**config.mk**
```make
export PLATFORM = asap7
export DESIGN_NAME = chirp_sequencer
export DESIGN_NICKNAME = d
export VERILOG_FILES = /design/src/rtl/chirp_seq_pkg.sv /design/src/rtl/chirp_seq_timer.sv /design/src/rtl/chirp_sequencer.sv
export SDC_FILE = /design/constraint.sdc
export NUM_CORES = 1
export LEC_CHECK = 0
export ABC_AREA = 1
export BUFFER_PORTS_ARGS = -buffer_cell BUFx2_ASAP7_75t_R
export CORE_MARGIN = 2
export CORE_UTILIZATION = 45
export CORNER = TC
export CTS_CLUSTER_DIAMETER = 30
export DETAILED_ROUTE_END_ITERATION = 6
export PLACE_DENSITY = 0.76
export SLEW_MARGIN = 25
export SYNTH_ARGS = -nofsm -noshare
export SYNTH_HDL_FRONTEND = slang
export SYNTH_SLANG_ARGS = --single-unit
```
**constraint.sdc**
```tcl
# times in ps, capacitances in fF
create_clock -name aclk -period 1420 [get_ports aclk]
set_input_delay 284 -clock aclk [delete_from_list [all_inputs] [get_ports aclk]]
set_output_delay 284 -clock aclk [all_outputs]
set_load 0.5 [all_outputs]
```
**src/rtl/chirp_seq_pkg.sv**
```systemverilog
// Shared types and default sizing for the chirp sequencer and its timer.
package chirp_seq_pkg;

  localparam int CNT_W_DEF         = 16;
  localparam int PRI_W_DEF         = 32;
  localparam int DLY_W_DEF         = 16;
  localparam int READY_TIMEOUT_DEF = 4096;

  typedef enum logic [2:0] {
    S_IDLE,
    S_INIT,
    S_WAIT_RDY,
    S_PRE,
    S_CHIRP,
    S_POST,
    S_END,
    S_PRI_WAIT
  } seq_state_e;

endpackage

```
**src/rtl/chirp_seq_timer.sv**
```systemverilog
// Loadable down-counter that parks at zero; zero flag is decoded from the count register.
module chirp_seq_timer #(
  parameter int W = 16
) (
  input  logic         aclk,
  input  logic         aresetn,
  input  logic         load,
  input  logic [W-1:0] load_val,
  output logic         zero
);

  logic [W-1:0] count;

  // NOTE: sequential state uses non-blocking assignments so every flop samples pre-edge values.
  always_ff @(posedge aclk) begin
    if (!aresetn) begin
      count <= '0;
    end else if (load) begin
      count <= load_val;
    end else if (count != '0) begin
      count <= count - W'(1);
    end
  end

  assign zero = (count == '0);

endmodule

```
**src/rtl/chirp_sequencer.sv**
```systemverilog
// Burst sequencer for the chirp DDS and ADC capture gates, enforcing the PRI between chirps.
module chirp_sequencer
  import chirp_seq_pkg::*;
#(
  parameter int CNT_W         = CNT_W_DEF,
  parameter int PRI_W         = PRI_W_DEF,
  parameter int DLY_W         = DLY_W_DEF,
  parameter int READY_TIMEOUT = READY_TIMEOUT_DEF
) (
  input  logic             aclk,
  input  logic             aresetn,
  input  logic             start,
  input  logic             stop,
  input  logic [CNT_W-1:0] num_chirps,
  input  logic [PRI_W-1:0] pri_period,
  input  logic [DLY_W-1:0] adc_pre_dly,
  input  logic [DLY_W-1:0] adc_post_dly,
  input  logic             chirp_ready,
  input  logic             chirp_done,
  output logic             chirp_init,
  output logic             chirp_enable,
  output logic             adc_enable,
  output logic             busy,
  output logic [CNT_W-1:0] chirp_index,
  output logic             seq_done,
  output logic             err_overrun,
  output logic             err_timeout
);

  localparam int TO_W = (READY_TIMEOUT > 1) ? $clog2(READY_TIMEOUT) : 1;

  seq_state_e       state, next_state;
  logic [CNT_W-1:0] num_q;
  logic [PRI_W-1:0] pri_q, pri_cnt, pri_inc;
  logic [DLY_W-1:0] pre_q, post_q, dly_val;
  logic             stop_pend, dly_load, dly_zero, rdy_zero;
  logic             last_chirp, seq_end, set_timeout, set_overrun, advance;

  chirp_seq_timer #(.W(DLY_W)) u_dly_timer (
    .aclk     (aclk),
    .aresetn  (aresetn),
    .load     (dly_load),
    .load_val (dly_val),
    .zero     (dly_zero)
  );

  // Loaded with READY_TIMEOUT-1 so it hits zero on the READY_TIMEOUT-th WAIT_RDY cycle.
  chirp_seq_timer #(.W(TO_W)) u_rdy_timer (
    .aclk     (aclk),
    .aresetn  (aresetn),
    .load     (state == S_INIT),
    .load_val (TO_W'(READY_TIMEOUT - 1)),
    .zero     (rdy_zero)
  );

  assign pri_inc    = (pri_cnt == '1) ? pri_cnt : pri_cnt + PRI_W'(1);
  assign last_chirp = (num_q != '0) && ((chirp_index + CNT_W'(1)) == num_q);

  always_ff @(posedge aclk) begin
    if (!aresetn) state <= S_IDLE;
    else          state <= next_state;
  end

  // NOTE: every signal driven here gets a default first, so no path can infer a latch.
  always_comb begin
    next_state  = state;
    dly_load    = 1'b0;
    dly_val     = '0;
    seq_end     = 1'b0;
    set_timeout = 1'b0;
    set_overrun = 1'b0;
    advance     = 1'b0;
    case (state)
      S_IDLE:     if (start) next_state = S_INIT;
      S_INIT:     next_state = S_WAIT_RDY;
      S_WAIT_RDY: begin
        if (chirp_ready) begin
          if (pre_q == '0) begin
            next_state = S_CHIRP;
          end else begin
            next_state = S_PRE;
            dly_load   = 1'b1;
            dly_val    = pre_q - DLY_W'(1);
          end
        end else if (rdy_zero) begin
          set_timeout = 1'b1;
          seq_end     = 1'b1;
          next_state  = S_IDLE;
        end
      end
      S_PRE:      if (dly_zero) next_state = S_CHIRP;
      S_CHIRP: begin
        if (chirp_done) begin
          if (post_q == '0) begin
            next_state = S_END;
          end else begin
            next_state = S_POST;
            dly_load   = 1'b1;
            dly_val    = post_q - DLY_W'(1);
          end
        end
      end
      S_POST:     if (dly_zero) next_state = S_END;
      S_END: begin
        if (last_chirp || stop_pend || stop) begin
          seq_end    = 1'b1;
          next_state = S_IDLE;
        end else begin
          advance    = 1'b1;
          next_state = S_PRI_WAIT;
          // pri_inc is the PRI count seen on the first PRI_WAIT cycle.
          set_overrun = (pri_q != '0) && (pri_inc >= pri_q);
        end
      end
      S_PRI_WAIT: if (pri_inc >= pri_q) next_state = S_INIT;
      default:    next_state = S_IDLE;
    endcase
  end

  // Outputs are registered from next_state so they line up with the state they decode.
  always_ff @(posedge aclk) begin
    if (!aresetn) begin
      chirp_init   <= 1'b0;
      chirp_enable <= 1'b0;
      adc_enable   <= 1'b0;
      busy         <= 1'b0;
      seq_done     <= 1'b0;
      chirp_index  <= '0;
      err_overrun  <= 1'b0;
      err_timeout  <= 1'b0;
      stop_pend    <= 1'b0;
      pri_cnt      <= '0;
      num_q        <= '0;
      pri_q        <= '0;
      pre_q        <= '0;
      post_q       <= '0;
    end else begin
      chirp_init   <= (next_state == S_INIT);
      chirp_enable <= (next_state == S_CHIRP);
      adc_enable   <= (next_state == S_PRE) || (next_state == S_CHIRP) || (next_state == S_POST);
      busy         <= (next_state != S_IDLE);
      seq_done     <= seq_end;

      if (state == S_IDLE)      pri_cnt <= '0;
      else if (state == S_INIT) pri_cnt <= PRI_W'(1);
      else                      pri_cnt <= pri_inc;

      if (state == S_IDLE && start) begin
        num_q       <= num_chirps;
        pri_q       <= pri_period;
        pre_q       <= adc_pre_dly;
        post_q      <= adc_post_dly;
        chirp_index <= '0;
        err_overrun <= 1'b0;
        err_timeout <= 1'b0;
      end
      if (advance)     chirp_index <= chirp_index + CNT_W'(1);
      if (set_timeout) err_timeout <= 1'b1;
      if (set_overrun) err_overrun <= 1'b1;

      if (next_state == S_IDLE)            stop_pend <= 1'b0;
      else if (stop && state != S_IDLE)    stop_pend <= 1'b1;
    end
  end

endmodule
```
==> qor.yml, run 1 <==
p_per_area_mw_per_mm2: 2940
layout-drive-gt1-share_pct: 34.7
drc_errors: 0
holdCritStartpoint: "post_q[13]"
reg2reg_to: "u_dly_timer.count[7]"
pre_cts_slack_ps: 725
post_drt_wl_per_cell_um: 2.10
syn_area_per_cell_um2: 0.125
die_area_um2: 510
reg2reg_slack_ps: 826
drtAntennaViolNets: 0
fmax_mhz: 1650
synth_cell_types: 41
skew_ps: 7.60
hold_depth: 1
syn_area_um2: 155
io_pins: 109
io_buffers: 108
crit_chain: "BUFx2, AND2x2, INVx3, BUFx3, NAND2x1, OA211x2"
cts.sinks: 167
drv_cap: 0
hpwl_um: 2420
initial_utilization_pct: 45.7
postCtsSetupRepairBufs: 0
gp_congestion: 0.592
utilization_pct: 49.8
cts_tree: "built"
worst_slew_pin_slew_ps: 200
numCtsBuffers: 17
antennaDiodeCount: 0
grt_pass1_vias: 9734
startpoint_type: "input pin"
synthCells: 1245
area_delta_synth_final_pct: 8.92
hold_path_class: "register to register"
dr.pass1.iters: 4
num_rows: 68
hold_end: "post_q[13]"
grt_max_degree: 72
cts_buffer_depth: 2
die_h_um: 22.6
crit_type: "input pin to register"
setup_slack_ps: 814
synth_seq_cells: 167
nets: 1417
slowest_delay_ps: 111
setup_viol: 0
rsz0062_at_grt: "no"
coreArea_um2: 340
dr.first_iter.drc_count: 166
clk_root_buffer_cell: "BUFx4"
finalSetupTns_ps: 0
totalPowerFinal_mw: 0.498
reg2reg_from: "pre_q[0]"
outcome: "completed"
power.leakage_nw: 150
die_width_um: 22.6
routed_wl_um: 3100
gr-total-overflow: 0
slew_headroom_pct: 37.6
critPathMaxFanout: 71
yosysSeqAreaShare_pct: 31.3
vdd_drop_max_mv: 0.954
insertion_delay_ps: 88
grt_pass1_wl_um: 4880
period_minus_slack_ps: 606
cts_hold_buf: 0
vias_per_cell: 7.03
timing.final.crit_share_pct: 42.7
critical-path-slowest-cell: "BUFx3"
vias: 10400
ctsHtreeMaxLevel: 4
hold_viol: 0
worst-r2r-cell-count: 17
crit_path_end_kind: "register"
slew_viol_final: 0
track_usage_pct: 7.40
cts.repair.resized: 0
yosysWarningCount: 1
required_ps: 1488
clk_transition_reported_paths_ps: 17
cp.arrival_ps: 673
syn-num-nets: 1331
## synthesized netlist by cell type, drive strengths merged
| cell | count | area share, % |
|---|---|---|
| OAI21 | 65 | 4.9 |
| NAND3 | 19 | 2.1 |
| OR3 | 6 | 0.34 |
| OA21 | 103 | 6.8 |
| AND4 | 10 | 0.66 |
| INV | 156 | 4.5 |
| BUF | 43 | 2.5 |
| OR4 | 2 | 0.13 |
| MAJ | 1 | 0.084 |
| NOR2 | 148 | 8.8 |
| OA22 | 1 | 0.094 |
| AND2 | 64 | 3.7 |
| NAND2 | 168 | 9.9 |
| OR2 | 2 | 0.11 |
| AO22 | 12 | 1.0 |
| DFFHQN | 167 | 31 |
| XOR2 | 54 | 5.6 |
| NOR3 | 11 | 1.2 |
| AND5 | 6 | 0.45 |
| AOI221 | 8 | 1.1 |
| AOI21 | 66 | 5.0 |
| AOI22 | 5 | 0.47 |
| AO21 | 25 | 1.4 |
| OR5 | 2 | 0.15 |
| AND3 | 32 | 1.8 |
| OA211 | 41 | 3.1 |
| XNOR2 | 21 | 2.2 |
| OAI22 | 7 | 0.66 |
## per-layer routing
metal / up-vias / GRT usage, % / routed length, µm
M3: 391 / 14.7 / 1490
M2: 5671 / 16.2 / 1250
M7: - / 0 / 0
M6: 0 / 0 / 0
M1: 4245 / - / -
M5: 2 / 2.22 / 128
M4: 96 / 2.87 / 236
## critical path, delay by kind of cell
family	cells	cell delay (ps)
compound gates	1	31
simple gates	2	121
buf+inv	3	221
## kinds of logic (layout without fill, tap and decap cells)
group                      Yosys count  after routing  synth area share, %
AOI/OAI and AO/OA                  333            333                 24.4
and+or+nand+nor                    470            470                 29.5
DFF                                167            167                 31.3
adders and majority gates            1              1               0.0845
buffers and inverters              199            298                 6.98
xor gates and xnor gates            75             75                 7.76
## how the worst max path moves through the flow
stage / startpoint / slack [ps] / endpoint
final: start / 814 / pri_q[8]
after global routing: start / 800 / pri_q[8]
after CTS: start / 814 / pri_q[8]
after detailed placement: start / 725 / pri_q[8]
after global placement: start / 728 / pre_q[3]
after floorplan: chirp_done / 923 / u_dly_timer.count[0]
## placed cells by master, fill, tap and decap left out, drive strengths merged, types with 6 or more instances in the layout
cell type,Yosys,layout
OA211,41,41
DFFHQN,167,167
NAND3,19,19
OR3,6,6
AND5,6,6
NOR2,148,148
XNOR2,21,21
AND4,10,10
NAND2,168,168
AOI221,8,8
AND2,64,64
NOR3,11,11
BUF,43,139
XOR2,54,54
OA21,103,103
AND3,32,32
AO21,25,25
OAI21,65,65
AO22,12,12
OAI22,7,7
INV,156,159
AOI21,66,66
## area by class of cell
type,instances,area (µm²)
Clock buffer,29,5.50
Clock inverter,3,0.219
Fill cell,1680,171
Inverter,156,6.97
Multi-Input combinational cell,879,95.8
Sequential cell,167,48.7
Tap cell,136,3.97
Timing Repair Buffer,110,8.06
## through the flow
step / hold WS (ps) / cells / instance area, µm²
after floorplan: 56.1 / 1245 / 155
after global placement: 65.0 / 1448 / 164
after detailed placement: 65.8 / 1448 / 164
after CTS: 66.0 / 1480 / 169
after global routing: 68.2 / 1480 / 169
final: 65.5 / 1480 / 169
## power by group
| part | total [mW] | internal [mW] | switching (mW) |
|---|---|---|---|
| sequential | 0.199 | 0.176 | 0.0232 |
| clock | 0.132 | 0.0794 | 0.0525 |
| combinational | 0.167 | 0.0818 | 0.0852 |
| total | 0.498 | 0.337 | 0.161 |
## sequential cells by signal (all words and copies together) (netlist names)
signal,count
seq_done,1
adc_enable,1
chirp_index,16
chirp_init,1
state,3
pre_q,16
err_timeout,1
err_overrun,1
pri_q,32
post_q,16
num_q,16
u_dly_timer.count,16
busy,1
stop_pend,1
chirp_enable,1
pri_cnt,32
u_rdy_timer.count,12
No activity file was read; power rests on OpenSTA's default activity.
==> inputs of run 2 (changes only) <==
- PLACE_DENSITY: 0.76 -> 0.78
- clock period: 1420 -> 490 ps (I/O delays scaled with it)
==> qor.yml, run 2 (same netlist as run 1, synthesis figures left out) <==
die_h_um: 22.6  # unchanged
outcome: "completed"
vias: 11200  # +7.2%
vias_per_cell: 7.05  # +0.26%
fin_cells: 1582  # +6.9%
fillers: 1646  # -2.0%
utilization_pct: 52.8  # +3.1 points
die_width_um: 22.6  # unchanged
cp.depth: 19  # +13
place_inst: 1517  # +4.8%
final_common_cell: "DFFHQNx1"
cp_common_cell: "NAND2x1"
grt_max_degree: 48  # -33%
antennaDiodeCount: 0  # unchanged
rsz0062_at_grt: "yes"
io_buffers: 108  # unchanged
initial_utilization_pct: 45.7  # unchanged
startpoint_type: "register"
power.leakage_nw: 172  # +14%
cts_tree: "built"
setup_viol: 0  # unchanged
slew_viol_final: 0  # unchanged
dr.pass1.iters: 4  # unchanged
reg2reg_slack_ps: 1  # -825 ps
crit_path_end_kind: "register"
design_area_um2: 180  # +6.2%
cts.sinks: 167  # unchanged
grt_pass1_vias: 10100  # +4.2%
clk_transition_reported_paths_ps: 19  # +2 ps
worst-r2r-cell-count: 19  # +2
layout-drive-gt1-share_pct: 40.1  # +5.4 points
routed_wl_um: 3320  # +7.0%
drc_errors: 0  # unchanged
top_regs: "pri_cnt: 32 flops, pri_q: 32 flops"
slew_headroom_pct: 60.7  # +23 points
critPathMaxFanout: 3  # -96%
required_ps: 564  # -923 ps
cts_hold_buf: 0  # unchanged
drv_cap: 0  # unchanged
period_minus_slack_ps: 489
die_area_um2: 510  # unchanged
path_buf_inv: 2  # -1
area_delta_synth_final_pct: 15.7
startpoint: "pri_cnt[11]"
hold_viol: 0  # unchanged
io_pins: 109  # unchanged
worst_slew_pin_slew_ps: 126  # -74.0 ps
numCtsBuffers: 17  # unchanged
layout_common_cells: "167 x DFFHQNx1, 152 x NAND2x1, 146 x INVx1"
slowest_delay_ps: 63  # -48 ps
skew_ps: 11.2  # +3.60 ps
reg2reg_from: "pri_cnt[11]"
hpwl_um: 2590  # +6.8%
vdd_drop_max_mv: 2.63  # +180%
crit_chain: "BUFx3, NOR2x2, NAND2x1, BUFx3, NOR2x1, AND2x2, AOI21x1, OAI21x1, XOR2x2, AOI21x1, NAND2x1, NOR3x1, NAND2x1, NOR2x1, NOR2x1, AOI21x1, NAND2x2, OAI21x1, NAND2x1"
timing.final.crit_share_pct: 99.8
drtAntennaViolNets: 0  # unchanged
fmax_mhz: 2050
post_drt_wl_per_cell_um: 2.10  # +0.12%
coreArea_um2: 340  # unchanged
ctsHtreeMaxLevel: 4  # unchanged
endpoint: "busy"
totalPowerFinal_mw: 1.48  # +200%
p_per_area_mw_per_mm2: 8250  # +180%
post_dp_cell_area_um2: 170  # +3.8%
dr.first_iter.drc_count: 231  # +39%
whs_ps: 28.1  # -37.4 ps
cp.arrival_ps: 563  # -110 ps
cts_buffer_depth: 2  # unchanged
clk_root_buffer_cell: "BUFx4"
gp_congestion: 0.578  # -2.4%
critical_path.top_delay_family: "simple AND/OR/NAND/NOR gates"
critical-path-slowest-cell: "DFFHQNx1"
nets: 1519  # +7.2%
gr-total-overflow: 0  # unchanged
num_rows: 68  # unchanged
insertion_delay_ps: 92  # +4 ps
reg2reg_to: "busy"
hold_path_class: "input pin to register"
track_usage_pct: 7.74  # +0.34 points
crit_type: "register to register"
grt_pass1_wl_um: 5100  # +4.4%
## run 2: report_power, final
group,switching [mW],internal (mW),leakage (nW)
registers,0.0661,0.507,37.4
clock network,0.171,0.228,8.71
logic,0.257,0.253,126
## run 2: tightest hold or removal path: stages
cell	delay, ps
BUFx2	16
OAI21x1	11
AOI21x1	9
## run 2: worst min-delay path by stage
stage | slack [ps] | start | to | cells past startpoint
3_5_place_dp | 66 | stop_pend | stop_pend | 2
4_1_cts | 28 | adc_post_dly[13] | post_q[13] | 3
6_report | 28 | adc_post_dly[13] | post_q[13] | 3
2_1_floorplan | 56 | post_q[13] | post_q[13] | 1
5_1_grt | 23 | adc_post_dly[15] | post_q[15] | 2
3_3_place_gp | 65 | stop_pend | stop_pend | 2
## run 2: area by class of cell
| class | count | area (µm²) | share of cell area [%] |
|---|---|---|---|
| multi-input combinational | 879 | 96.3 | 53.6 |
| clock inverter | 7 | 1.20 | 0.665 |
| sequential | 167 | 48.7 | 27.1 |
| inverter | 156 | 7.03 | 3.91 |
| timing repair buffer | 212 | 17.4 | 9.68 |
| tap | 136 | 3.97 | 2.21 |
| clock buffer | 25 | 5.16 | 2.87 |
## run 2: repair_timing
| item | CTS | global route |
|---|---|---|
| gates cloned | 0 | 0 |
| pin swaps | 2 | 38 |
| setup buffers | 3 | 30 |
| endpoints found under the setup margin | 6 | 32 |
| gates resized for setup | 1 | 14 |
## run 2: stage by stage
stage / setup WS [ps] / TNS, ps
after floorplan: 4.37 / 0
after CTS: -1.60 / -1.60
after detailed placement: -14.2 / -66.4
after global routing: -18.4 / -56.4
after global placement: -11.1 / -47.8
final: 1.06 / 0
## run 2: metal layers
| metal | global-route usage (%) | vias to the layer above | wire length (µm) |
|---|---|---|---|
| M7 | 0 | - | 0 |
| M6 | 0 | 0 | 0 |
| M5 | 1.68 | 0 | 85 |
| M4 | 2.71 | 87 | 319 |
| M3 | 15.7 | 575 | 1620 |
| M2 | 17.4 | 6039 | 1300 |
| M1 | - | 4450 | - |
==> inputs of run 3 (changes only) <==
- BUFFER_PORTS_ARGS: -buffer_cell BUFx2_ASAP7_75t_R -> -buffer_cell BUFx4_ASAP7_75t_R
- CELL_PAD_IN_SITES_DETAIL_PLACEMENT: default -> 0
- CELL_PAD_IN_SITES_GLOBAL_PLACEMENT: default -> 1
- CORE_UTILIZATION: 45 -> 43
- PLACE_DENSITY: 0.78 -> 0.89
==> qor.yml, run 3 (same netlist as run 1, synthesis figures left out) <==
outcome: "completed"
vias_per_cell: 6.92  # -1.9%
drc_errors: 0  # unchanged
antennaDiodeCount: 0  # unchanged
setup_slack_ps: 6.80  # +5.74 ps
startpoint_type: "register"
dr_wl_m3_um: 1700  # +4.7%
path_buf_inv: 2  # unchanged
io_buffers: 108  # unchanged
clk_transition_reported_paths_ps: 19  # about the same
cts_tree: "built"
cts.sinks: 167  # unchanged
drv_cap: 0  # unchanged
wirelength_m2_um: 1310  # +0.69%
pre_cts_slack_ps: -5.10  # +9.12 ps
layout_common_cells: "167 x DFFHQNx1, 150 x NAND2x1, 147 x INVx1"
timing.final.crit_share_pct: 98.6  # -1.2 points
clk_root_buffer_cell: "BUFx4"
final_common_cell: "DFFHQNx1"
top_regs: "pri_cnt: 32 flops, pri_q: 32 flops"
whs_ps: 38.0  # +9.87 ps
grt_max_degree: 51  # +6.3%
vdd_drop_max_mv: 2.80  # +6.7%
insertion_delay_ps: 89  # -3 ps
die_width_um: 23.0  # +1.9%
area_delta_synth_final_pct: 17.4
numCtsBuffers: 17  # unchanged
pwr-share-clk_pct: 26.1  # -0.8 points
ctsHtreeMaxLevel: 4  # unchanged
finalSetupTns_ps: 0  # unchanged
die_h_um: 23.0  # +1.9%
crit_chain: "NOR2x1, NAND2x1, NOR2x1, NAND2x2, NOR3x2, NAND3x2, XOR2x1, BUFx3, NAND2x1, AOI21x1, NAND2x1, NOR2x1, NOR2x1, NAND2x1, NOR2x1, AOI21x1, NAND2x2, BUFx3, NOR3x1"
utilization_pct: 51.6  # -1.2 points
multi_input_area_um2: 96.5  # +0.24%
gr-total-overflow: 0  # unchanged
num_rows: 69  # +1.5%
cp.arrival_ps: 553  # -10 ps
coreArea_um2: 353  # +3.8%
internal-power_mw: 0.998  # +1.0%
critPathMaxFanout: 6  # +3
grt_pass1_wl_um: 5330  # +4.5%
p_seq_share_pct: 38.6  # about the same
required_ps: 560  # -4 ps
setup_viol: 0  # unchanged
track_usage_pct: 7.74  # about the same
io_pins: 109  # unchanged
skew_ps: 6.68  # -4.52 ps
crit_type: "register to register"
cp_common_cell: "NOR2x1"
seqCellArea_um2: 48.7  # unchanged
vias: 11000  # -1.7%
hold_path_class: "input pin to register"
post_drt_wl_per_cell_um: 2.15  # +2.5%
period_minus_slack_ps: 483  # -5.74 ps
slew_viol_final: 0  # unchanged
reg2reg_slack_ps: 7  # +6 ps
fillers: 1772  # +7.7%
crit_path_end_kind: "register"
wl_m4_um: 284  # -11%
initial_utilization_pct: 44.0  # -1.7 points
rsz0062_at_grt: "yes"
dr.pass1.iters: 4  # unchanged
dr.first_iter.drc_count: 203  # -12%
place_inst: 1518  # +0.066%
comb_power_share_pct: 35.3  # +0.9 points
hold_viol: 0  # unchanged
slowest_delay_ps: 70  # +6 ps
die_area_um2: 529  # +3.8%
routed_wl_um: 3410  # +2.7%
layout-drive-gt1-share_pct: 40.2  # +0.14 points
p_per_area_mw_per_mm2: 8150  # -1.2%
cts_buffer_depth: 2  # unchanged
switchingPower_mw: 0.488  # -1.3%
grt_pass1_vias: 10400  # +2.1%
fin_cells: 1584  # +0.13%
power.share.switching_pct: 32.8  # -0.52 points
worst_slew_pin_slew_ps: 127  # +1.64 ps
fmax_mhz: 2070  # +1.2%
hpwl_um: 2700  # +4.4%
slew_headroom_pct: 60.2  # -0.51 points
critical_path.top_delay_family: "simple AND/OR/NAND/NOR gates"
nets: 1519  # unchanged
gp_congestion: 0.584  # +0.99%
drtAntennaViolNets: 0  # unchanged
power.leakage_nw: 177  # +3.3%
cts_hold_buf: 0  # unchanged
critical-path-slowest-cell: "DFFHQNx1"
-- run 3: worst register-to-register path, stage delays in order, from the launching register on --
cell and delay, ps:
DFFHQNx1 70, NOR2x1 25, NAND2x1 16, NOR2x1 22
NAND2x2 30, NOR3x2 34, NAND3x2 29, XOR2x1 30
BUFx3 23, NAND2x1 9, AOI21x1 15, NAND2x1 12
NOR2x1 12, NOR2x1 12, NAND2x1 18, NOR2x1 22
AOI21x1 32, NAND2x2 17, BUFx3 21, NOR3x1 14
-- run 3: cell type report --
class | count | share of cell area (%)
multi-input combinational | 880 | 52.9
sequential | 167 | 26.7
timing repair buffer | 211 | 11.2
inverter | 156 | 3.84
clock buffer | 25 | 2.81
tap | 138 | 2.21
clock inverter | 7 | 0.336
-- run 3: routing by layer --
metal	track usage (%)	share of wire (%)
M3	16.0	50
M4	2.48	8.3
M2	16.9	38
M7	0	0
M6	0	0.088
M5	2.18	3.5
-- run 3: power by group through the flow --
stage	clock [mW]	combinational, mW	sequential [mW]
floorplan	0	0.444	0.577
global placement	0	0.511	0.588
detailed placement	0	0.515	0.589
CTS	0.389	0.518	0.575
global route	0.402	0.551	0.578
finish	0.388	0.525	0.574
-- run 3: worst paths after layout --
| path | from | endpoint | depth (start not counted) |
|---|---|---|---|
| hold reg to reg | post_q[13] | post_q[13] | 1 |
| setup reg to reg | pri_cnt[11] | chirp_init | 19 |
| hold / removal | adc_post_dly[13] | post_q[13] | 3 |
| setup / recovery | pri_cnt[11] | chirp_init | 19 |
-- run 3: repair_timing --
action	CTS	global route
gates cloned	0	1
endpoints found under the setup margin	4	30
gates resized for setup	4	12
setup buffers	1	32
pin swaps	2	23
-- run 3: stage by stage --
stage | cell area (µm²) | power, mW
6_report | 182 | 1.49
5_1_grt | 182 | 1.53
4_1_cts | 179 | 1.48
3_5_place_dp | 173 | 1.10
3_3_place_gp | 173 | 1.10
2_1_floorplan | 155 | 1.02
